This run uses the ASAP7 PDK with modified .lib files. The gates' delay, capacitance and power values were changed, so the results differ from those of the original ASAP7. The other PDK files (.lef, .gds, wire RC) are unchanged.

**config.mk**
```make
export PLATFORM = asap7
export DESIGN_NAME = mdu_ctrl
export DESIGN_NICKNAME = d
export VERILOG_FILES = /design/src/rtl/mdu_pkg.sv /design/src/rtl/mdu_step.sv /design/src/rtl/mdu_ctrl.sv
export SDC_FILE = /design/constraint.sdc
export NUM_CORES = 1
export LEC_CHECK = 0
export BUFFER_PORTS_ARGS = -buffer_cell BUFx2_ASAP7_75t_R
export CORE_AREA = 2 2 23.8 24
export CORNER = TC
export DETAILED_ROUTE_END_ITERATION = 12
export DIE_AREA = 0 0 25.8 26
export PLACE_DENSITY = 0.88
export SKIP_LAST_GASP = 1
export SYNTH_ARGS = -nofsm -noshare
export SYNTH_HDL_FRONTEND = slang
export SYNTH_HIERARCHICAL = 1
export SYNTH_MINIMUM_KEEP_SIZE = 0
export SYNTH_SLANG_ARGS = --single-unit
export TC_NLDM_LIB_FILES = /design/modified/asap7sc7p5t_AO_RVT_TT_nldm_211120.lib /design/modified/asap7sc7p5t_INVBUF_RVT_TT_nldm_220122.lib /design/modified/asap7sc7p5t_OA_RVT_TT_nldm_211120.lib /design/modified/asap7sc7p5t_SIMPLE_RVT_TT_nldm_211120.lib /design/modified/asap7sc7p5t_SEQ_RVT_TT_nldm_220123.lib
```
**constraint.sdc**
```tcl
# times in ps, capacitances in fF
create_clock -name clk -period 1450 [get_ports clk]
set_input_delay 145 -clock clk [delete_from_list [all_inputs] [get_ports clk]]
set_output_delay 145 -clock clk [all_outputs]
set_load 5 [all_outputs]
```
**src/rtl/mdu_pkg.sv**
```systemverilog
// Shared encodings for the multiply/divide unit: funct codes, ALU op class, FSM states.
// Latency: none (constants and a pure decode helper only).
// Backpressure: n/a.
package mdu_pkg;

  localparam logic [1:0] ALU_OP_RTYPE = 2'b10;

  localparam logic [5:0] F_MFHI  = 6'h10;
  localparam logic [5:0] F_MTHI  = 6'h11;
  localparam logic [5:0] F_MFLO  = 6'h12;
  localparam logic [5:0] F_MTLO  = 6'h13;
  localparam logic [5:0] F_MULT  = 6'h18;
  localparam logic [5:0] F_MULTU = 6'h19;
  localparam logic [5:0] F_DIV   = 6'h1A;
  localparam logic [5:0] F_DIVU  = 6'h1B;

  typedef enum logic [1:0] {
    IDLE = 2'd0,
    CALC = 2'd1,
    FIX  = 2'd2
  } state_t;

  // True for every funct this unit owns; anything else stays with the ALU decoder.
  function automatic logic is_mdu_funct(input logic [5:0] f);
    case (f)
      F_MFHI, F_MTHI, F_MFLO, F_MTLO,
      F_MULT, F_MULTU, F_DIV, F_DIVU: return 1'b1;
      default:                        return 1'b0;
    endcase
  endfunction

endpackage

```
**src/rtl/mdu_step.sv**
```systemverilog
// One radix-2 iteration of shift-add multiply or restoring divide on {acc, opnd}.
// Latency: purely combinational; instances are chained to retire several bits per cycle.
// Backpressure: none, the caller decides when to register the result.
module mdu_step #(
  parameter int DATA_W = 32
) (
  input  logic              div_mode,
  input  logic [DATA_W-1:0] acc,
  input  logic [DATA_W-1:0] opnd,
  input  logic [DATA_W-1:0] oth,
  output logic [DATA_W-1:0] acc_nxt,
  output logic [DATA_W-1:0] opnd_nxt
);

  logic [DATA_W:0] sum;
  logic [DATA_W:0] shifted;
  logic [DATA_W:0] diff;

  // Multiply: acc:opnd is the partial product with the multiplier draining out of opnd's LSB.
  // Divide: acc is the partial remainder, opnd feeds dividend bits in at the MSB and
  // collects quotient bits at the LSB; oth is the divisor.
  always_comb begin
    acc_nxt  = acc;
    opnd_nxt = opnd;
    sum      = {1'b0, acc} + (opnd[0] ? {1'b0, oth} : '0);
    shifted  = {acc, opnd[DATA_W-1]};
    diff     = shifted - {1'b0, oth};
    if (div_mode) begin
      // Partial remainder is always below the divisor, so shifted fits in DATA_W+1 bits
      // and diff's top bit is a clean borrow flag.
      if (!diff[DATA_W]) begin
        acc_nxt  = diff[DATA_W-1:0];
        opnd_nxt = {opnd[DATA_W-2:0], 1'b1};
      end else begin
        acc_nxt  = shifted[DATA_W-1:0];
        opnd_nxt = {opnd[DATA_W-2:0], 1'b0};
      end
    end else begin
      acc_nxt  = sum[DATA_W:1];
      opnd_nxt = {sum[0], opnd[DATA_W-1:1]};
    end
  end

endmodule

```
**src/rtl/mdu_ctrl.sv**
```systemverilog
// Multi-cycle MULT/DIV unit with HI/LO registers, funct decode and core stall.
// Latency: MULT*/DIV* keep busy_o high for DATA_W/BITS_PER_CYC+1 cycles; MT*/MF* take effect at accept.
// Backpressure: stall_o holds decode on any MDU op while busy_o; ops are in-order and non-cancellable.
module mdu_ctrl
  import mdu_pkg::*;
#(
  parameter int DATA_W       = 32,
  parameter int BITS_PER_CYC = 1
) (
  input  logic              clk,
  input  logic              rst_n,
  input  logic              valid_i,
  input  logic [1:0]        alu_op,
  input  logic [5:0]        funct,
  input  logic [DATA_W-1:0] rs_data,
  input  logic [DATA_W-1:0] rt_data,
  output logic              stall_o,
  output logic              busy_o,
  output logic [DATA_W-1:0] result_o
);

  localparam int N     = DATA_W / BITS_PER_CYC;
  localparam int CNT_W = $clog2(N + 1);

  state_t              state, state_nxt;
  logic [CNT_W-1:0]    cnt;
  logic [DATA_W-1:0]   hi, lo;
  logic [DATA_W-1:0]   acc, opnd, oth;
  logic                div_op, neg_q, neg_r, div_zero;

  logic                is_mdu, accept;
  logic                is_iter, is_signed, is_div;
  logic                sign_a, sign_b;
  logic [DATA_W-1:0]   mag_a, mag_b;
  logic [2*DATA_W-1:0] prod_fix;
  logic [DATA_W-1:0]   q_fix, r_fix;

  logic [DATA_W-1:0]   acc_c  [0:BITS_PER_CYC];
  logic [DATA_W-1:0]   opnd_c [0:BITS_PER_CYC];

  assign is_mdu = valid_i & (alu_op == ALU_OP_RTYPE) & is_mdu_funct(funct);
  assign busy_o = (state != IDLE);
  assign accept = is_mdu & ~busy_o;

  // Classify the op: iterative or not, signed or not, multiply or divide.
  always_comb begin
    is_iter   = 1'b0;
    is_signed = 1'b0;
    is_div    = 1'b0;
    case (funct)
      F_MULT:  begin is_iter = 1'b1; is_signed = 1'b1; end
      F_MULTU: begin is_iter = 1'b1; end
      F_DIV:   begin is_iter = 1'b1; is_signed = 1'b1; is_div = 1'b1; end
      F_DIVU:  begin is_iter = 1'b1; is_div = 1'b1; end
      default: ;
    endcase
  end

  // Work on unsigned magnitudes; MIN stays MIN, which is its correct unsigned magnitude.
  assign sign_a = is_signed & rs_data[DATA_W-1];
  assign sign_b = is_signed & rt_data[DATA_W-1];
  assign mag_a  = sign_a ? -rs_data : rs_data;
  assign mag_b  = sign_b ? -rt_data : rt_data;

  // Chain of single-bit iterations evaluated in one cycle.
  assign acc_c[0]  = acc;
  assign opnd_c[0] = opnd;
  for (genvar i = 0; i < BITS_PER_CYC; i++) begin : g_step
    mdu_step #(.DATA_W(DATA_W)) u_step (
      .div_mode (div_op),
      .acc      (acc_c[i]),
      .opnd     (opnd_c[i]),
      .oth      (oth),
      .acc_nxt  (acc_c[i+1]),
      .opnd_nxt (opnd_c[i+1])
    );
  end

  // Sign fix-up applied on the FIX cycle.
  assign prod_fix = neg_q ? -{acc, opnd} : {acc, opnd};
  assign q_fix    = neg_q ? -opnd : opnd;
  assign r_fix    = neg_r ? -acc : acc;

  // State register.
  always_ff @(posedge clk or negedge rst_n) begin
    if (!rst_n) state <= IDLE;
    else        state <= state_nxt;
  end

  // Next state plus the combinational stall/result outputs.
  always_comb begin
    state_nxt = state;
    stall_o   = is_mdu & busy_o;
    result_o  = '0;
    if (accept && funct == F_MFHI) result_o = hi;
    if (accept && funct == F_MFLO) result_o = lo;
    case (state)
      IDLE:    if (accept && is_iter) state_nxt = CALC;
      CALC:    if (cnt == CNT_W'(1))  state_nxt = FIX;
      FIX:     state_nxt = IDLE;
      default: state_nxt = IDLE;
    endcase
  end

  // Operand latch at accept, iteration in CALC, HI/LO writeback at the end of FIX.
  always_ff @(posedge clk or negedge rst_n) begin
    if (!rst_n) begin
      cnt      <= '0;
      hi       <= '0;
      lo       <= '0;
      acc      <= '0;
      opnd     <= '0;
      oth      <= '0;
      div_op   <= 1'b0;
      neg_q    <= 1'b0;
      neg_r    <= 1'b0;
      div_zero <= 1'b0;
    end else begin
      case (state)
        IDLE: begin
          if (accept) begin
            if (funct == F_MTHI) hi <= rs_data;
            if (funct == F_MTLO) lo <= rs_data;
            if (is_iter) begin
              cnt      <= CNT_W'(N);
              acc      <= '0;
              opnd     <= is_div ? mag_a : mag_b;
              oth      <= is_div ? mag_b : mag_a;
              div_op   <= is_div;
              neg_q    <= sign_a ^ sign_b;
              neg_r    <= sign_a;
              div_zero <= is_div & (rt_data == '0);
            end
          end
        end
        CALC: begin
          acc  <= acc_c[BITS_PER_CYC];
          opnd <= opnd_c[BITS_PER_CYC];
          cnt  <= cnt - CNT_W'(1);
        end
        FIX: begin
          if (div_op) begin
            // On divide-by-zero the remainder path already holds |rs| and neg_r restores
            // its sign, so HI comes back as rs; only LO needs forcing.
            lo <= div_zero ? '1 : q_fix;
            hi <= r_fix;
          end else begin
            {hi, lo} <= prod_fix;
          end
        end
        default: ;
      endcase
    end
  end

endmodule
```
**asap7_excerpts/config.mk**
```make
# Some lines of asap7/config.mk
# A value set with ?= is a default, which the design's own settings replace.
export DONT_USE_CELLS          = *x1p*_ASAP7* *xp*_ASAP7*
export DONT_USE_CELLS          += SDF* ICG*
export PLACE_DENSITY ?= 0.60
export MIN_ROUTING_LAYER       ?= M2
export MIN_CLK_ROUTING_LAYER   ?= M4
export MAX_ROUTING_LAYER       ?= M7
```
**asap7_excerpts/tech.lef**
```lef
# Some lines of asap7/lef/asap7_tech_1x_201209.lef
LAYER M2
  TYPE ROUTING ;
  DIRECTION HORIZONTAL ;
  WIDTH 0.018 ;
  PITCH 0.045 0.036 ;
END M2
LAYER M3
  TYPE ROUTING ;
  DIRECTION VERTICAL ;
  PITCH 0.036 ;
  WIDTH 0.018 ;
END M3
LAYER M4
  TYPE ROUTING ;
  DIRECTION HORIZONTAL ;
  PITCH 0.048 ;
  WIDTH 0.024 ;
END M4
LAYER M5
  TYPE ROUTING ;
  DIRECTION VERTICAL ;
  PITCH 0.048 ;
  WIDTH 0.024 ;
END M5
LAYER M6
  TYPE ROUTING ;
  DIRECTION HORIZONTAL ;
  PITCH 0.064 ;
  WIDTH 0.032 ;
END M6
LAYER M7
  TYPE ROUTING ;
  DIRECTION VERTICAL ;
  PITCH 0.064 ;
  WIDTH 0.032 ;
  TYPE ROUTING ;
  DIRECTION VERTICAL ;
END M7
# Some lines of asap7/lef/asap7sc7p5t_28_R_1x_220121a.lef
SITE asap7sc7p5t
  CLASS CORE ;
  SIZE 0.054 BY 0.270 ;
END asap7sc7p5t
```
**asap7_excerpts/setRC.tcl**
```tcl
# Some lines of asap7/setRC.tcl
# Resistance in kohm and capacitance in fF, per um of wire. Final timing uses extracted values instead.
set_layer_rc -layer M2 -resistance 4.62311E-02 -capacitance 1.84542E-01
set_layer_rc -layer M3 -resistance 3.63251E-02 -capacitance 1.53955E-01
set_layer_rc -layer M4 -resistance 2.03083E-02 -capacitance 1.89434E-01
set_layer_rc -layer M5 -resistance 1.93005E-02 -capacitance 1.71593E-01
set_layer_rc -layer M6 -resistance 1.18619E-02 -capacitance 1.76146E-01
set_layer_rc -layer M7 -resistance 1.25311E-02 -capacitance 1.47030E-01
set_wire_rc -signal -resistance 3.23151E-02 -capacitance 1.73323E-01
set_wire_rc -clock -resistance 5.13971E-02 -capacitance 1.44549E-01
```
**asap7_excerpts/modified/cells.lib**
```liberty
/* modified .lib: these are not the original PDK's values */
/* An excerpt, not the whole library; the values are the modified ones that the flow read. Cells:
   for some kinds of gate, the type with the most total area after synthesis of the first run. It
   also covers part of the worst setup path after synthesis of the first run. Some of that path's
   arcs have their delay table, with only the index points near the path's slews and loads. Of an
   arc's conditions, only those that set its delay on the path are kept. Further tables are
   examples, with their first few index points only. Units and nominal conditions, the same in each
   file, are given once. Everything else is left out. */
/* /design/modified/asap7sc7p5t_AO_RVT_TT_nldm_211120.lib (modified) */
library (asap7sc7p5t_AO_RVT_TT_nldm_211120) {
  delay_model : table_lookup;
  capacitive_load_unit (1,ff);
  leakage_power_unit : "1pW";
  time_unit : "1ps";
  voltage_unit : "1V";
  nom_voltage : 0.7;
  lu_table_template (delay_template_7x7_x1) {
    variable_1 : input_net_transition;
    variable_2 : total_output_net_capacitance;
  }
  power_lut_template (power_template_7x7_x1) {
    variable_1 : input_transition_time;
    variable_2 : total_output_net_capacitance;
  }
  cell (AO21x1_ASAP7_75t_R) {
    area : 0.08748;
    leakage_power () {
      value : 299.693;
    }
    pin (Y) {
      direction : output;
      function : "(A1 * A2) + (B)";
      timing () {
        related_pin : "A1";
        timing_sense : positive_unate;
        timing_type : combinational;
        cell_rise (delay_template_7x7_x1) {
          index_1 ("5, 10");
          index_2 ("0.72, 1.44");
          values ( \
            "16.3236, 19.5276", \
            "17.4083, 20.6107" \
          );
        }
      }
      internal_power () {
        related_pin : "B";
        when : "(!A1 * !A2)";
        rise_power (power_template_7x7_x1) {
          index_1 ("5, 10, 20");
          index_2 ("0.72, 1.44");
          values ( \
            "0.157672, 0.163997", \
            "0.151183, 0.15715", \
            "0.144824, 0.149853" \
          );
        }
      }
    }
    pin (A1) {
      direction : input;
      capacitance : 0.628308;
      rise_capacitance : 0.628308;
      fall_capacitance : 0.618651;
    }
    pin (A2) {
      direction : input;
      capacitance : 0.644123;
      rise_capacitance : 0.644123;
      fall_capacitance : 0.643659;
    }
    pin (B) {
      direction : input;
      capacitance : 0.644933;
      rise_capacitance : 0.637896;
      fall_capacitance : 0.644933;
    }
  }
}
/* /design/modified/asap7sc7p5t_INVBUF_RVT_TT_nldm_220122.lib (modified) */
library (asap7sc7p5t_INVBUF_RVT_TT_nldm_211120) {
  lu_table_template (delay_template_7x7_x1) {
    variable_1 : input_net_transition;
    variable_2 : total_output_net_capacitance;
  }
  cell (BUFx2_ASAP7_75t_R) {
    area : 0.0729;
    leakage_power () {
      value : 268.759;
    }
    pin (Y) {
      direction : output;
      function : "A";
      timing () {
        related_pin : "A";
        timing_sense : positive_unate;
        timing_type : combinational;
        cell_fall (delay_template_7x7_x1) {
          index_1 ("10, 20, 40");
          index_2 ("1.44, 2.88, 5.76, 11.52");
          values ( \
            "13.9065, 16.025, 19.6568, 26.3351", \
            "16.4457, 18.5052, 22.0907, 28.8394", \
            "20.8872, 23.0609, 26.7069, 33.4121" \
          );
        }
      }
    }
    pin (A) {
      direction : input;
      capacitance : 0.662506;
      rise_capacitance : 0.662506;
      fall_capacitance : 0.662445;
    }
  }
  cell (INVx1_ASAP7_75t_R) {
    area : 0.04374;
    leakage_power () {
      value : 104.364;
    }
    pin (Y) {
      direction : output;
      function : "!A";
      timing () {
        related_pin : "A";
        timing_sense : negative_unate;
        timing_type : combinational;
        cell_fall (delay_template_7x7_x1) {
          index_1 ("10, 20, 40");
          index_2 ("2.88, 5.76, 11.52");
          values ( \
            "13.2048, 21.4928, 38.0573", \
            "16.3775, 24.6503, 41.2951", \
            "21.879, 31.1936, 47.7529" \
          );
        }
      }
    }
    pin (A) {
      direction : input;
      capacitance : 0.694319;
      rise_capacitance : 0.694319;
      fall_capacitance : 0.694005;
    }
  }
}
/* /design/modified/asap7sc7p5t_OA_RVT_TT_nldm_211120.lib (modified) */
library (asap7sc7p5t_OA_RVT_TT_nldm_211120) {
  lu_table_template (delay_template_7x7_x1) {
    variable_1 : input_net_transition;
    variable_2 : total_output_net_capacitance;
  }
  cell (OA211x2_ASAP7_75t_R) {
    area : 0.11664;
    pin (Y) {
      direction : output;
      function : "(A1 * B * C) + (A2 * B * C)";
      timing () {
        related_pin : "A1";
        timing_sense : positive_unate;
        timing_type : combinational;
        cell_fall (delay_template_7x7_x1) {
          index_1 ("10, 20");
          index_2 ("1.44, 2.88, 5.76");
          values ( \
            "24.6778, 27.6267, 32.393", \
            "26.4347, 29.3992, 34.1827" \
          );
        }
      }
    }
    pin (A1) {
      direction : input;
      capacitance : 0.468568;
      rise_capacitance : 0.463798;
      fall_capacitance : 0.468568;
    }
    pin (A2) {
      direction : input;
      capacitance : 0.496232;
      rise_capacitance : 0.495985;
      fall_capacitance : 0.496232;
    }
    pin (B) {
      direction : input;
      capacitance : 0.37806;
      rise_capacitance : 0.37806;
      fall_capacitance : 0.372047;
    }
    pin (C) {
      direction : input;
      capacitance : 0.388276;
      rise_capacitance : 0.388276;
      fall_capacitance : 0.380022;
    }
  }
  cell (OA21x2_ASAP7_75t_R) {
    area : 0.10206;
    leakage_power () {
      value : 270.289;
    }
    pin (Y) {
      direction : output;
      function : "(A1 * B) + (A2 * B)";
    }
    pin (A1) {
      direction : input;
      capacitance : 0.532497;
      rise_capacitance : 0.525259;
      fall_capacitance : 0.532497;
    }
    pin (A2) {
      direction : input;
      capacitance : 0.561495;
      rise_capacitance : 0.560567;
      fall_capacitance : 0.561495;
    }
    pin (B) {
      direction : input;
      capacitance : 0.549748;
      rise_capacitance : 0.549748;
      fall_capacitance : 0.542507;
    }
  }
}
/* /design/modified/asap7sc7p5t_SIMPLE_RVT_TT_nldm_211120.lib (modified) */
library (asap7sc7p5t_SIMPLE_RVT_TT_nldm_211120) {
  lu_table_template (delay_template_7x7_x1) {
    variable_1 : input_net_transition;
    variable_2 : total_output_net_capacitance;
  }
  power_lut_template (power_template_7x7_x1) {
    variable_1 : input_transition_time;
    variable_2 : total_output_net_capacitance;
  }
  cell (AND2x2_ASAP7_75t_R) {
    area : 0.08748;
    leakage_power () {
      value : 305.563;
    }
    pin (Y) {
      direction : output;
      function : "(A * B)";
      timing () {
        related_pin : "A";
        timing_sense : positive_unate;
        timing_type : combinational;
        cell_rise (delay_template_7x7_x1) {
          index_1 ("5, 10");
          index_2 ("1.44, 2.88");
          values ( \
            "11.9692, 14.1763", \
            "12.7153, 14.9157" \
          );
        }
      }
    }
    pin (A) {
      direction : input;
      capacitance : 0.439827;
      rise_capacitance : 0.439827;
      fall_capacitance : 0.427794;
    }
    pin (B) {
      direction : input;
      capacitance : 0.478953;
      rise_capacitance : 0.478683;
      fall_capacitance : 0.478953;
    }
  }
  cell (FAx1_ASAP7_75t_R) {
    area : 0.20412;
    pin (CON) {
      direction : output;
      function : "(!A * !B) + (!A * !CI) + (!B * !CI)";
      timing () {
        related_pin : "CI";
        timing_sense : negative_unate;
        timing_type : combinational;
        when : "(A * !B)";
        cell_fall (delay_template_7x7_x1) {
          index_1 ("10, 20, 40");
          index_2 ("1.44, 2.88");
          values ( \
            "15.0508, 21.3481", \
            "17.3993, 23.7676", \
            "22.2592, 28.6228" \
          );
        }
      }
    }
    pin (SN) {
      direction : output;
      function : "(A * B * !CI) + (A * !B * CI) + (!A * B * CI) + (!A * !B * !CI)";
    }
    pin (A) {
      direction : input;
      capacitance : 2.00966;
      rise_capacitance : 2.00562;
      fall_capacitance : 2.00966;
    }
    pin (B) {
      direction : input;
      capacitance : 2.19638;
      rise_capacitance : 2.19545;
      fall_capacitance : 2.19638;
    }
    pin (CI) {
      direction : input;
      capacitance : 1.64391;
      rise_capacitance : 1.64153;
      fall_capacitance : 1.64391;
    }
  }
  cell (MAJx2_ASAP7_75t_R) {
    area : 0.13122;
    leakage_power () {
      value : 237.936;
    }
    pin (Y) {
      direction : output;
      function : "(A * B) + (A * C) + (B * C)";
    }
    pin (A) {
      direction : input;
      capacitance : 0.65738;
      rise_capacitance : 0.656979;
      fall_capacitance : 0.65738;
    }
    pin (B) {
      direction : input;
      capacitance : 1.24048;
      rise_capacitance : 1.23065;
      fall_capacitance : 1.24048;
    }
    pin (C) {
      direction : input;
      capacitance : 1.05491;
      rise_capacitance : 1.05491;
      fall_capacitance : 1.054;
    }
  }
  cell (NAND2x1_ASAP7_75t_R) {
    area : 0.08748;
    leakage_power () {
      value : 217.14;
    }
    pin (Y) {
      direction : output;
      function : "(!A) + (!B)";
      timing () {
        related_pin : "B";
        timing_sense : negative_unate;
        timing_type : combinational;
        cell_rise (delay_template_7x7_x1) {
          index_1 ("10, 20");
          index_2 ("0.72, 1.44, 2.88, 5.76");
          values ( \
            "5.89396, 7.63779, 11.0445, 17.7435", \
            "7.71887, 9.73234, 13.1379, 19.8072" \
          );
        }
      }
    }
    pin (A) {
      direction : input;
      capacitance : 1.12881;
      rise_capacitance : 1.12881;
      fall_capacitance : 1.08753;
    }
    pin (B) {
      direction : input;
      capacitance : 1.12898;
      rise_capacitance : 1.12728;
      fall_capacitance : 1.12898;
    }
  }
  cell (NOR2x1_ASAP7_75t_R) {
    area : 0.08748;
    leakage_power () {
      value : 172.332;
    }
    pin (Y) {
      direction : output;
      function : "(!A * !B)";
      timing () {
        related_pin : "A";
        timing_sense : negative_unate;
        timing_type : combinational;
        cell_rise (delay_template_7x7_x1) {
          index_1 ("5, 10, 20");
          index_2 ("0.72, 1.44, 2.88");
          values ( \
            "6.64724, 8.65669, 12.6153", \
            "7.72415, 9.74946, 13.7287", \
            "9.43397, 11.6876, 15.6882" \
          );
        }
      }
    }
    pin (A) {
      direction : input;
      capacitance : 1.22166;
      rise_capacitance : 1.17577;
      fall_capacitance : 1.22166;
    }
    pin (B) {
      direction : input;
      capacitance : 1.24096;
      rise_capacitance : 1.24096;
      fall_capacitance : 1.23795;
    }
  }
  cell (OR3x1_ASAP7_75t_R) {
    area : 0.08748;
    leakage_power () {
      value : 124.471;
    }
    pin (Y) {
      direction : output;
      function : "(A) + (B) + (C)";
      timing () {
        related_pin : "A";
        timing_sense : positive_unate;
        timing_type : combinational;
        cell_rise (delay_template_7x7_x1) {
          index_1 ("5, 10, 20");
          index_2 ("0.72, 1.44, 2.88");
          values ( \
            "8.11587, 9.98265, 13.5302", \
            "9.13804, 11.0013, 14.5545", \
            "10.8918, 12.7596, 16.3166" \
          );
        }
      }
    }
    pin (A) {
      direction : input;
      capacitance : 0.496868;
      rise_capacitance : 0.496868;
      fall_capacitance : 0.495106;
    }
    pin (B) {
      direction : input;
      capacitance : 0.464572;
      rise_capacitance : 0.455064;
      fall_capacitance : 0.464572;
    }
    pin (C) {
      direction : input;
      capacitance : 0.464812;
      rise_capacitance : 0.454417;
      fall_capacitance : 0.464812;
    }
  }
  cell (TIEHIx1_ASAP7_75t_R) {
    area : 0.04374;
    leakage_power () {
      value : 2.35868;
    }
    pin (H) {
      direction : output;
      function : "1";
    }
  }
  cell (XNOR2x2_ASAP7_75t_R) {
    area : 0.16038;
    leakage_power () {
      value : 461.247;
    }
    pin (Y) {
      direction : output;
      function : "(A * B) + (!A * !B)";
      internal_power () {
        related_pin : "B";
        when : "!A";
        rise_power (power_template_7x7_x1) {
          index_1 ("5, 10, 20");
          index_2 ("1.44, 2.88");
          values ( \
            "0.822681, 0.835849", \
            "0.81603, 0.828652", \
            "0.806235, 0.818857" \
          );
        }
      }
    }
    pin (A) {
      direction : input;
      capacitance : 0.924022;
      rise_capacitance : 0.919973;
      fall_capacitance : 0.924022;
    }
    pin (B) {
      direction : input;
      capacitance : 0.893331;
      rise_capacitance : 0.893331;
      fall_capacitance : 0.793982;
    }
  }
  cell (XOR2x2_ASAP7_75t_R) {
    area : 0.16038;
    pin (Y) {
      direction : output;
      function : "(A * !B) + (!A * B)";
      timing () {
        related_pin : "B";
        timing_sense : negative_unate;
        timing_type : combinational;
        when : "A";
        cell_rise (delay_template_7x7_x1) {
          index_1 ("10, 20, 40");
          index_2 ("1.44, 2.88, 5.76");
          values ( \
            "21.2504, 23.6006, 27.6243", \
            "23.3984, 25.7483, 29.784", \
            "27.0417, 29.4324, 33.4655" \
          );
        }
      }
    }
    pin (A) {
      direction : input;
      capacitance : 0.874795;
      rise_capacitance : 0.79719;
      fall_capacitance : 0.874795;
    }
    pin (B) {
      direction : input;
      capacitance : 0.923429;
      rise_capacitance : 0.923429;
      fall_capacitance : 0.91612;
    }
  }
}
/* /design/modified/asap7sc7p5t_SEQ_RVT_TT_nldm_220123.lib (modified) */
library (asap7sc7p5t_SEQ_RVT_TT_nldm_220123) {
  lu_table_template (delay_template_7x7) {
    variable_1 : input_net_transition;
    variable_2 : total_output_net_capacitance;
  }
  power_lut_template (passive_power_template_7x1) {
    variable_1 : input_transition_time;
  }
  cell (DFFASRHQNx1_ASAP7_75t_R) {
    area : 0.37908;
    leakage_power () {
      value : 692.532;
    }
    pin (QN) {
      direction : output;
      function : "IQN";
      timing () {
        related_pin : "CLK";
        timing_sense : non_unate;
        timing_type : rising_edge;
        cell_rise (delay_template_7x7) {
          index_1 ("5, 10");
          index_2 ("2.88, 5.76");
          values ( \
            "54.6013, 66.4513", \
            "56.0535, 67.9043" \
          );
        }
      }
    }
    pin (CLK) {
      direction : input;
      capacitance : 0.560108;
      rise_capacitance : 0.560108;
      fall_capacitance : 0.557926;
      internal_power () {
        when : "(!D * !RESETN * !SETN * !QN)";
        rise_power (passive_power_template_7x1) {
          index_1 ("5, 10, 20");
          values ( \
            "0.317747, 0.314289, 0.308481" \
          );
        }
      }
    }
    pin (D) {
      direction : input;
      capacitance : 0.679632;
      rise_capacitance : 0.679632;
      fall_capacitance : 0.676094;
    }
    pin (RESETN) {
      direction : input;
      capacitance : 0.895146;
      rise_capacitance : 0.895146;
      fall_capacitance : 0.892162;
    }
    pin (SETN) {
      direction : input;
      capacitance : 1.30613;
      rise_capacitance : 1.30346;
      fall_capacitance : 1.30613;
    }
    ff (IQN,IQNN) {
      clear : "!SETN";
      clocked_on : "CLK";
      next_state : "!D";
      preset : "!RESETN";
    }
  }
}
```
Results with the modified .lib:
======== Yosys cells after proc, flatten, opt, wreduce, memory -nomap -nowiden ========
Memories as Yosys holds them, arrays and structs flattened.
Index checks and enable logic that the tools add are counted.
word-level totals
  register bits after elaboration ......... 172
  bits in read-only memories .............. 32
  input port bits ......................... 75
  output and inout port bits .............. 34
  word-level logic and storage cells ...... 102
  memories kept ........................... 1
cells by class
  add/subtract/negate cells ............... 8
  equal/unequal tests ..................... 18
  multiplexer cells ....................... 39
  bitwise logic cells ..................... 9
  reduce and logical (&&, ||, !) cells .... 16
memory list
  name             depth  bits a word  rd ports  clocked after memory_dff  write ports  RTL line       text
  (no name shown)  32     1            1         0                         0            mdu_pkg.sv:25  case (f)
operators with widths
  cell                                                  count
  two-way mux 32 bit                                    23
  one-hot mux 32 bit (2 select lines)                   4
  negation 32 bit                                       4
  two-way mux 64 bit                                    1
  negation 64 bit                                       1
  equality test 6 x 5 -> 1 bit (second input constant)  8
  adder 32 x 33 -> 33 bit                               1
  subtractor 33 x 32 -> 33 bit                          1
  zero test 32 bit                                      1
  two-way mux 6 bit                                     2
  != test 2 bit (second input constant)                 6
  one-hot mux 6 bit (2 select lines)                    1
  AND reduction 3 bit                                   4
  AND 1 bit                                             7
  equality test 6 x 1 -> 1 bit (second input constant)  1
  nonzero test 2 bit                                    3
  subtractor 6 x 1 -> 6 bit (second input constant)     1
  two-way mux 1 bit                                     5
  equality test 2 bit (second input constant)           2
  two-way mux 2 bit                                     2
  one-hot mux 2 bit (2 select lines)                    1
  OR reduction 2 bit                                    2
  OR reduction 4 bit                                    1
  logical AND 1 bit                                     3
  5 further kinds                                       5

======== Depth between registers and ports, before layout ========
Gate-level depths: netlist of the first run.
  depth after elaboration ................. 9
  mapped depth ............................ 21
  gate-level depth less buffers ........... 15

======== Modules after synthesis ========
Netlist of the first run, hierarchy kept.
by module, submodules not included
  module    instances  cells an instance  area an instance (µm²)  seq. area each (µm²)
  mdu_ctrl  1          1474               192.733                 65.202
  mdu_step  1          1045               110.910                 0.000

======== Worst setup path after synthesis of the first run ========
No wires, ideal clock.
  kind .................................... reg2reg
  start point ............................. reg opnd[0]
  end point ............................... reg acc[29]
  arrival time ............................ 513.4 ps
  data required time ...................... 1433.6 ps
  setup slack ............................. 920.2 ps
  stages on the path, launching flop included .. 21
  buffers on the path ..................... 6
  period minus slack after synthesis ...... 529.8 ps
  cell sequence ........................... DFFASRHQNx1 INVx1 BUFx2 BUFx2 BUFx2 BUFx2 BUFx2 BUFx2 NAND2x1 FAx1 OA221x2 AO221x1 OA31x2 OA211x2 AO21x1 AO211x2 AO21x1 AO21x1 XOR2x2 OA21x2 AO21x1
RTL lines
  item                    RTL line         text
  from (decl)             mdu_ctrl.sv:28   logic [DATA_W-1:0] acc, opnd, oth;
  from (signal assigned)  mdu_ctrl.sv:127  opnd <= is_div ? mag_a : mag_b;
  from (signal assigned)  mdu_ctrl.sv:138  opnd <= opnd_c[BITS_PER_CYC];
  to (signal assigned)    mdu_ctrl.sv:137  acc <= acc_c[BITS_PER_CYC];
  to (decl)               mdu_ctrl.sv:28

======== Cells and area after synthesis of the first run, for the excerpt's cell types ========
cells by type
  cell                           count  area (µm²)
  DFFASRHQNx1                    172    65.202
  XNOR2x2                        193    30.953
  AO21x1                         303    26.506
  AND2x2                         236    20.645
  OA21x2                         137    13.982
  BUFx2                          176    12.830
  XOR2x2                         59     9.462
  INVx1                          198    8.661
  NAND2x1                        91     7.961
  OA211x2                        66     7.698
  OR3x1                          86     7.523
  NOR2x1                         66     5.774
  MAJx2                          37     4.855
  FAx1                           2      0.408
  TIEHIx1                        1      0.044
  types not in the excerpt (36)  696    81.138
  all cells                      2519   303.643

======== Slew, load and delay along the worst setup path after synthesis of the first run ========
No wires, ideal clock.
start of the path
  kind .................................... reg2reg
  launch clock arrival .................... 0.0 ps
arcs
  cell         pins       transitions   input transition (ps)  load (fF)  arc delay (ps)
  DFFASRHQNx1  CLK to QN  rise to rise  0.0                    3.57       56.0
  INVx1        A to Y     rise to fall  37.8                   4.67       27.0
  BUFx2        A to Y     fall to fall  33.7                   7.12       26.8
  BUFx2        A to Y     fall to fall  19.6                   6.29       22.6
  BUFx2        A to Y     fall to fall  17.6                   6.10       21.9
  BUFx2        A to Y     fall to fall  17.1                   5.45       21.0
  BUFx2        A to Y     fall to fall  15.7                   5.63       20.9
  BUFx2        A to Y     fall to fall  16.1                   5.25       20.5
  NAND2x1      B to Y     fall to rise  15.2                   1.64       9.2
  FAx1         CI to CON  rise to fall  16.6                   2.73       22.3
  OA221x2      B1 to Y    fall to fall  36.6                   0.49       27.6
  AO221x1      A2 to Y    fall to fall  7.9                    1.40       32.6
  OA31x2       B1 to Y    fall to fall  16.3                   2.38       24.9
  OA211x2      A1 to Y    fall to fall  12.5                   1.04       24.3
  AO21x1       A1 to Y    fall to fall  10.7                   2.53       27.6
  AO211x2      A2 to Y    fall to fall  20.8                   2.16       28.4
  AO21x1       A1 to Y    fall to fall  12.8                   2.06       26.6
  AO21x1       A2 to Y    fall to fall  17.9                   0.92       22.8
  XOR2x2       B to Y     fall to rise  10.8                   0.56       20.0
  OA21x2       A2 to Y    rise to rise  5.6                    0.63       13.9
  AO21x1       A1 to Y    rise to rise  6.6                    0.68       16.5
at the end point
  arrival time ............................ 513.4 ps
  data required time ...................... 1433.6 ps
  setup slack ............................. 920.2 ps

Results with the modified .lib:
==> results.tsv, run 1 <==
metric	value	unit
grt_pass1_wl	12500	um
netlist_area	304	sq um
rsz0062_at_grt	no	
fmax	1.78	GHz
rr_worst_depth	13	
diodes	0	
avgSynthCellArea	0.121	sq um
crit_path_max_incr_delay	132	ps
grt_use_m2	0.332	
ys_seq_area_frac	0.215	
cp_max_fo	28	
track_usage	0.143	
die_area	671	sq um
slew_headroom	0.133	
fp.dieH	26	um
grt_max_degree	119	
critPathKind	reg -> reg	
hold_buffers	0	
ant_nets	0	
start_util	0.648	
start_kind	flop	
endpoint_kind	flop	
worstMarginPinSlew	277	ps
use_m3	0.275	
routed_wl	8380	um
cts_root_buf	BUFx8	
path_cells	INVx1 > INVx1 > FAx1 > MAJx2 > MAJx2 > AOI22x1 > AO21x2 > AOI21x1 > AOI221x1 > AND2x2 > XNOR2x2 > AO21x1 > AO21x1	
coreArea	469	sq um
synth_async_sr_flop_share	1.00	
routabilityCongestion	0.672	
dp_hpwl	6400	um
routedWlPerCell	2.99	um
grt_pass1_vias	21927	
dominantRegCellSynth	DFFASRHQNx1	
hold_depth	1	
setup_tns	0	ps
hold_viol_final	0	
cts_setup_buffers	0	
cts_num_sinks	172	
setup_viol	0	
period_share	0.386	
yosys_warnings	33	
syn-instance-count	2519	
syn_to_final_growth	4.85	%
die_x	25.8	um
p_leak	0.573	uW
ys_types	51	
ys_ff_latch	172	
reg2reg_setup_slack	890	ps
holdWs	53.1	ps
drc	0	
p_per_area	2690	nW/um^2
cpMaxStageDelayCell	AOI221x1	
layout.nets	2707	
drtIter0Drc	1124	
drive_gt1_frac	0.387	
rows	80	
cts_buffer_depth	2	
hold_path_class	reg -> reg	
pin_count	109	
cts-resized-gates	0	
htreeDepth	4	
clock_latency	64	ps
clock_skew	10.8	ps
io_buffer_count	108	
cts_tree	done	
post_drt_via_cell_ratio	9.30	
vias	26054	
max-cap-violations	0	
crit_required	1488	ps
outcome	complete, no violations	
finalPower	856	uW
cts_buffers	17	
gr-total-overflow	0	
nFillCells	2277	
drv_slew	0	
peakVddDrop	1920	uV
first_pass_iters	4	
period_minus_slack	560	ps
crit_arrival	598	ps
grtUsagem4	0.0647	
path_clk_slew	13	ps
top_usage_layer	M2	
-- worst max-delay path: cells and delay by family, from the launching register on --
| kind | cells | cell delay (ps) |
|---|---|---|
| AO/OA/AOI/OAI | 6 | 253 |
| flip-flops | 1 | 68 |
| AND/OR/NAND/NOR | 1 | 41 |
| XOR/XNOR | 1 | 18 |
| buffers and inverters | 2 | 70 |
| adder cells (fa/ha/maj) | 3 | 76 |
-- routing by layer --
layer	vias up	routed length (um)
M7	-	1
M6	2	48
M5	27	248
M4	257	1720
M3	3001	3900
M2	13780	2460
M1	8987	-
-- cells in the mapped netlist, types with 3 or more instances --
cell type	count	area share
AO221x2	4	0.0021
AOI22x1	11	0.0053
INVx1	198	0.029
AO221x1	47	0.023
DFFASRHQNx1	172	0.21
AND4x1	82	0.028
OA22x2	42	0.020
AO21x1	303	0.087
XNOR2x2	193	0.10
AOI21x1	19	0.0073
AO22x1	12	0.0052
OAI22x1	36	0.017
OA21x2	137	0.046
AO32x1	25	0.0096
OA211x2	66	0.025
NOR3x1	3	0.0016
AOI221x1	5	0.0034
BUFx6f	5	0.0024
MAJx2	37	0.016
OA221x2	3	0.0023
AND3x1	159	0.046
BUFx3	16	0.0046
OR5x1	10	0.0038
OA222x2	3	0.0017
AND5x1	39	0.015
BUFx2	176	0.042
AO211x2	4	0.0031
NAND2x1	91	0.026
NOR2x1	66	0.019
OR2x2	60	0.017
AO31x2	7	0.0054
XNOR2x1	17	0.0098
OR3x1	86	0.025
OAI21x1	35	0.013
AND2x2	236	0.068
INVx2	5	0.00096
OA31x2	5	0.0036
XOR2x2	59	0.031
OR4x1	29	0.0097
-- logic make-up after synthesis --
family / Yosys count / share of synthesized area
AND/OR/NAND/NOR: 865 / 0.261
AO/OA/AOI/OAI: 771 / 0.284
buffers and inverters: 401 / 0.0791
XOR/XNOR: 270 / 0.143
flip-flops: 172 / 0.215
adder cells (fa/ha/maj): 39 / 0.0173
other: 1 / 0.000144
-- final timing paths --
check | startpoint | to
worst max-delay path | acc[0] | acc[2]
worst min-delay path | oth[20] | oth[20]
worst max register to register | acc[0] | acc[2]
worst min register to register | oth[20] | oth[20]
max in group asynchronous | rst_n | hi[23]
min in group asynchronous | rst_n | cnt[4]
-- where the power goes --
part           internal (uW)  switching [uW]  leakage (uW)  total, uW
clock                   98.1            78.5        0.0234        177
combinational            298             214         0.488        513
sequential               144            23.1        0.0621        167
-- sequential cells by signal, indices dropped and copies added (netlist names) --
signal,count
acc,32
cnt,6
div_op,1
div_zero,1
hi,32
lo,32
neg_q,1
neg_r,1
opnd,32
oth,32
state,2
-- cell type report --
cell class | instances | area (sq um) | area share
clock inverter | 9 | 1.97 | 0.00618
tap | 160 | 4.67 | 0.0147
timing repair buffer | 119 | 8.92 | 0.0280
multi-input combinational | 1945 | 214 | 0.673
tie | 172 | 7.52 | 0.0236
sequential | 172 | 65.2 | 0.205
clock buffer | 23 | 6.75 | 0.0212
inverter | 203 | 8.98 | 0.0282
-- metrics by stage --
step                 util  instance area (sq um)  setup WS [ps]  instances
finish              0.679                    318            890       2803
global route        0.679                    318            879       2803
CTS                 0.679                    318            908       2803
detailed placement  0.660                    310            912       2771
global placement    0.660                    310            921       2771
floorplan               -                    311            920       2690
-- cell usage in the layout, fill, tap and decap left out, drive strengths merged, types with 36 or more instances in the layout --
cell / synthesis / routed
INV: 203 / 207
AND5: 39 / 39
NAND2: 91 / 91
AND4: 82 / 82
AND3: 159 / 159
AND2: 237 / 237
AO221: 51 / 51
DFFASRHQN: 172 / 172
OA211: 66 / 66
OAI22: 36 / 36
AO21: 305 / 305
NOR2: 66 / 66
OA21: 137 / 137
TIEHI: 1 / 172
XOR2: 60 / 60
OR3: 86 / 86
OA22: 42 / 42
XNOR2: 210 / 210
BUF: 198 / 142
MAJ: 37 / 37
OR2: 61 / 61
Note: power is estimated with default switching activity, not from simulation.
==> run 2: changes to the inputs <==
CORE_AREA = 2 2 24.1 24.3   (was 2 2 23.8 24)
DIE_AREA = 0 0 26.1 26.3   (was 0 0 25.8 26)
PLACE_DENSITY = 0.86   (was 0.88)
clock period = 570 ps   (was 1450 ps; I/O delays follow)
Results with the modified .lib:
==> run 2 against run 1 <==
  * Sequential cell count is the same
  * Combinational power rose to 2.6 times the previous value
  * Sequential power rose to 2.5 times the previous value
  * Fmax grew 11%
  * Worst setup slack got worse by 830 ps
  * Count of clock-buffer cells in the layout is 4 lower
  * Sequential share of layout area decreased by 0.089 points
  * Die area increased by 2.3%
  * Non-clock buffer count is 9 higher
  * Clock power grew to 2.5 times the previous value
  * Wire length is 0.66% lower
  * Final area increased by 0.44%
  * Critical endpoint is now acc[29]
  * Highest routed layer unchanged
==> results.tsv, run 2 (synthesis gave the netlist of run 1 again) <==
metric	value	unit	change
grt_pass1_wl	12300	um	was 12,500 um
period_minus_slack	507	ps	was 560 ps
layout_commonest_cell	AO21x1		unchanged
p_per_area	6830	nW/um^2	was 2690 nW/um^2
first_pass_iters	5		was 4
endpoint_kind	flop		unchanged
ff_latch_area	65.2	sq um	unchanged
top_usage_layer	M2		unchanged
rsz0062_at_grt	no		unchanged
rows	82		was 80
grt_max_degree	118		was 119
layout.nets	2716		was 2,707
track_usage	0.139		was 0.143
post_drt_via_cell_ratio	9.20		was 9.30
rr_worst_depth	13		unchanged
crit_required	612	ps	was 1488 ps
grt_pass1_vias	21998		was 21,927
critPathKind	reg -> reg		unchanged
gr-total-overflow	0		unchanged
routabilityCongestion	0.666		was 0.672
cts_buffer_depth	2		unchanged
max-cap-violations	0		unchanged
routed_wl	8320	um	was 8380 um
outcome	complete, no violations		unchanged
crit_arrival	549	ps	was 598 ps
final_util	0.656		was 0.679
ant_nets	0		unchanged
pin_count	109		unchanged
drtIter0Drc	929		was 1,124
cts_tree	done		unchanged
fmax	1.97	GHz	was 1.78 GHz
worstMarginPinSlew	309	ps	was 277 ps
cts_root_buf	BUFx8		unchanged
setup_viol	0		unchanged
hold_path_class	in -> async		was reg -> reg
fp.dieH	26.3	um	was 26 um
cts_buffers	17		unchanged
hold_viol_final	0		unchanged
layout_setup_ws	63.4	ps	was 890 ps
setup_tns	0	ps	unchanged
slew_headroom	0.0341		was 0.133
period_share	0.889		was 0.386
routedWlPerCell	2.95	um	was 2.99 um
die_area	686	sq um	was 671 sq um
cts_num_sinks	172		unchanged
multiInputGateArea	214	sq um	unchanged
r2r-start	acc[0]		unchanged
path_clk_slew	13	ps	about the same
syn_to_final_growth	5.31	%	was 4.85%
vias	25910		was 26,054
cp_max_fo	16		was 28
die_x	26.1	um	was 25.8 um
drc	0		unchanged
dp_hpwl	6370	um	was 6400 um
clock_skew	6.96	ps	was 10.8 ps
cts-resized-gates	0		unchanged
drive_gt1_frac	0.389		was 0.387
start_kind	flop		unchanged
cts_setup_buffers	0		unchanged
grtUsagem4	0.0647		about the same
clock_latency	62	ps	was 64 ps
io_buffer_count	108		unchanged
final_cell_mix	AO21x1 (303), AND2x2 (236), INVx1 (196)		unchanged
start_util	0.622		was 0.648
peakVddDrop	4130	uV	was 1920 uV
p_leak	0.576	uW	was 0.573 uW
htreeDepth	4		unchanged
drv_slew	0		unchanged
place_ws	74.1	ps	was 912 ps
grt_use_m2	0.320		was 0.332
use_m3	0.266		was 0.275
hold_buffers	0		unchanged
diodes	0		unchanged
critPathLaunch	acc[0]		unchanged
coreArea	488	sq um	was 469 sq um
nFillCells	2372		was 2,277
## run 2: report_power, final
group          leakage, uW  switching (uW)  internal (uW)
clock network       0.0227             214            233
logic                0.492             551            761
registers           0.0621            58.9            365
total                0.576             824           1360
## run 2: per-layer routing
layer	share of wire	routed length, um
M2	0.29	2440
M3	0.46	3840
M4	0.21	1730
M5	0.032	266
M6	0.0032	27
M7	0.0019	16
## run 2: stage by stage
| stage | instances | hold slack [ps] | total power [uW] | instance area (sq um) |
|---|---|---|---|---|
| floorplan | 2690 | 39.2 | 1580 | 311 |
| global placement | 2784 | 51.7 | 1700 | 311 |
| detailed placement | 2784 | 52.4 | 1710 | 311 |
| CTS | 2816 | 11.5 | 2160 | 320 |
| global route | 2816 | 13.8 | 2220 | 320 |
| finish | 2816 | 10.6 | 2180 | 320 |
## run 2: cell type report
| cell class | instances | share of cell area |
|---|---|---|
| Sequential cell | 172 | 0.204 |
| Clock inverter | 13 | 0.00999 |
| Timing Repair Buffer | 128 | 0.0309 |
| Multi-Input combinational cell | 1945 | 0.670 |
| Tie cell | 172 | 0.0235 |
| Clock buffer | 19 | 0.0182 |
| Tap cell | 164 | 0.0150 |
| Inverter | 203 | 0.0281 |
## run 2: worst paths after layout
kind | to | slack (ps)
setup / recovery | acc[29] | 63
max in group asynchronous | oth[31] | 412
setup reg to reg | acc[29] | 63
min in group clk | div_zero | 16
hold reg to reg | oth[20] | 52
hold / removal | cnt[3] | 11
## run 2: worst max-delay path, stage by stage, from the launching register on
cell	delay, ps
DFFASRHQNx1	68
INVx1	38
INVx1	30
FAx1	31
MAJx2	24
MAJx2	21
AOI22x1	20
AO21x2	42
AOI21x1	27
AO221x1	93
AO21x1	36
AO21x1	16
OA21x2	16
AO21x1	17
==> run 3: changes to the inputs <==
PLACE_DENSITY = 0.95   (was 0.86)
Results with the modified .lib:
==> run 3 against run 2 <==
  * Worst setup slack gained 0.40 ps
  * Critical path depth unchanged
  * Wire length increased by 4.1%
  * Global-route usage rose by 0.47 points
  * Power rose by 0.72%
  * Non-clock buffer count increased by 1
  * Sequential cell count unchanged
  * Die area unchanged
  * Fmax is essentially flat
  * Clock power grew 3%
==> results.tsv, run 3 (synthesis gave the netlist of run 1 again) <==
metric	value	unit	change
outcome	complete, no violations		unchanged
syn_to_final_growth	5.53	%	was 5.31%
wl_m3	4120	um	was 3840 um
routed_wl	8660	um	was 8320 um
diodes	0		unchanged
cts_tree	done		unchanged
rows	82		unchanged
post_drt_via_cell_ratio	9.47		was 9.20
pin_count	109		unchanged
path_clk_slew	11	ps	was 13 ps
holdWs	3.19	ps	was 10.6 ps
p_leak	0.579	uW	was 0.576 uW
vias	26675		was 25,910
cts_root_buf	BUFx8		unchanged
grt_pass1_vias	22450		was 21,998
cpMaxStageDelayCell	AO221x1		unchanged
cts_buffers	17		unchanged
route.layer.m2.wl	2310	um	was 2440 um
htreeDepth	4		unchanged
crit_required	612	ps	about the same
cts_setup_buffers	0		unchanged
die_x	26.1	um	unchanged
clock_skew	7.09	ps	was 6.96 ps
finalNonFillerCells	2817		was 2,816
layout_commonest_cell	AO21x1		unchanged
placed_cells	2784		unchanged
final_cell_mix	AO21x1 (303), AND2x2 (236), INVx1 (196)		unchanged
path_cells	INVx1 > INVx1 > FAx1 > MAJx2 > MAJx2 > AOI22x1 > AO21x2 > AOI21x1 > AO221x1 > AO21x1 > AO21x1 > OA21x2 > AO21x1		unchanged
hold_path_class	in -> async		unchanged
rsz0062_at_grt	no		unchanged
wl_m4	1730	um	about the same
drv_slew	0		unchanged
crit_arrival	549	ps	about the same
hold_viol_final	0		unchanged
io_buffer_count	108		unchanged
first_pass_iters	5		unchanged
drive_gt1_frac	0.389		about the same
gr-total-overflow	0		unchanged
ant_nets	0		unchanged
grt_max_degree	149		was 118
final_util	0.657		was 0.656
cp_max_fo	16		unchanged
worstMarginPinSlew	313	ps	was 309 ps
drc	0		unchanged
layout.nets	2717		was 2,716
setup_tns	0	ps	unchanged
place_ws	77.7	ps	was 74.1 ps
cts_num_sinks	172		unchanged
drtIter0Drc	1078		was 929
coreArea	488	sq um	unchanged
path_buf_inv	2		unchanged
start_kind	flop		unchanged
fmax	1.98	GHz	was 1.97 GHz
crit_path_max_incr_delay	92	ps	was 93 ps
period_minus_slack	506	ps	was 507 ps
dp_hpwl	6410	um	was 6370 um
routabilityCongestion	0.682		was 0.666
cp_common_cell	AO21x1		unchanged
cts_buffer_depth	2		unchanged
die_area	686	sq um	unchanged
fp.dieH	26.3	um	unchanged
critPathKind	reg -> reg		unchanged
track_usage	0.144		was 0.139
max-cap-violations	0		unchanged
routedWlPerCell	3.07	um	was 2.95 um
period_share	0.888		was 0.889
hold_buffers	0		unchanged
endpoint_kind	flop		unchanged
clock_latency	62	ps	about the same
cp_top_family	compound AO/OA/AOI/OAI gates		unchanged
layout_setup_ws	63.8	ps	was 63.4 ps
setup_viol	0		unchanged
p_per_area	6860	nW/um^2	was 6830 nW/um^2
slew_headroom	0.0211		was 0.0341
peakVddDrop	5190	uV	was 4130 uV
cts-resized-gates	0		unchanged
grt_pass1_wl	12700	um	was 12,300 um
start_util	0.622		unchanged
## run 3: path summary, 6_finish.rpt
| path | endpoint | slack (ps) | startpoint | cells after the start |
|---|---|---|---|---|
| setup / recovery | acc[29] | 64 | acc[0] | 13 |
| hold reg to reg | hi[2] | 53 | hi[2] | 1 |
| setup reg to reg | acc[29] | 64 | acc[0] | 13 |
| hold / removal | cnt[3] | 3 | rst_n | 1 |
| min in group clk | div_zero | 19 | rt_data[29] | 3 |
| max in group asynchronous | hi[27] | 412 | rst_n | 3 |
## run 3: where the power goes
group          total [uW]  switching, uW  leakage [uW]  internal [uW]
Combinational        1310            553         0.493            760
Clock                 460            208        0.0239            251
Sequential            425           60.3        0.0621            365
## run 3: layout make-up
type	count	area, sq um
Multi-Input combinational cell	1945	214
Fill cell	2081	167
Sequential cell	172	65.2
Timing Repair Buffer	129	10.3
Inverter	203	8.98
Tie cell	172	7.52
Clock buffer	22	6.65
Tap cell	164	4.78
Clock inverter	10	2.60
## run 3: routing by layer
layer | share of wire | vias to the layer above | global-route usage
M7 | 0.0020 | - | 0.00250
M5 | 0.053 | 24 | 0.0490
M1 | - | 9011 | -
M2 | 0.27 | 13910 | 0.314
M6 | 0.0021 | 4 | 0.00116
M3 | 0.48 | 3386 | 0.285
M4 | 0.20 | 340 | 0.0551
## run 3: through the flow
step | instance area, sq um | total power, uW
floorplan | 311 | 1580
global placement | 311 | 1690
detailed placement | 311 | 1710
CTS | 320 | 2160
global route | 320 | 2230
finish | 320 | 2200
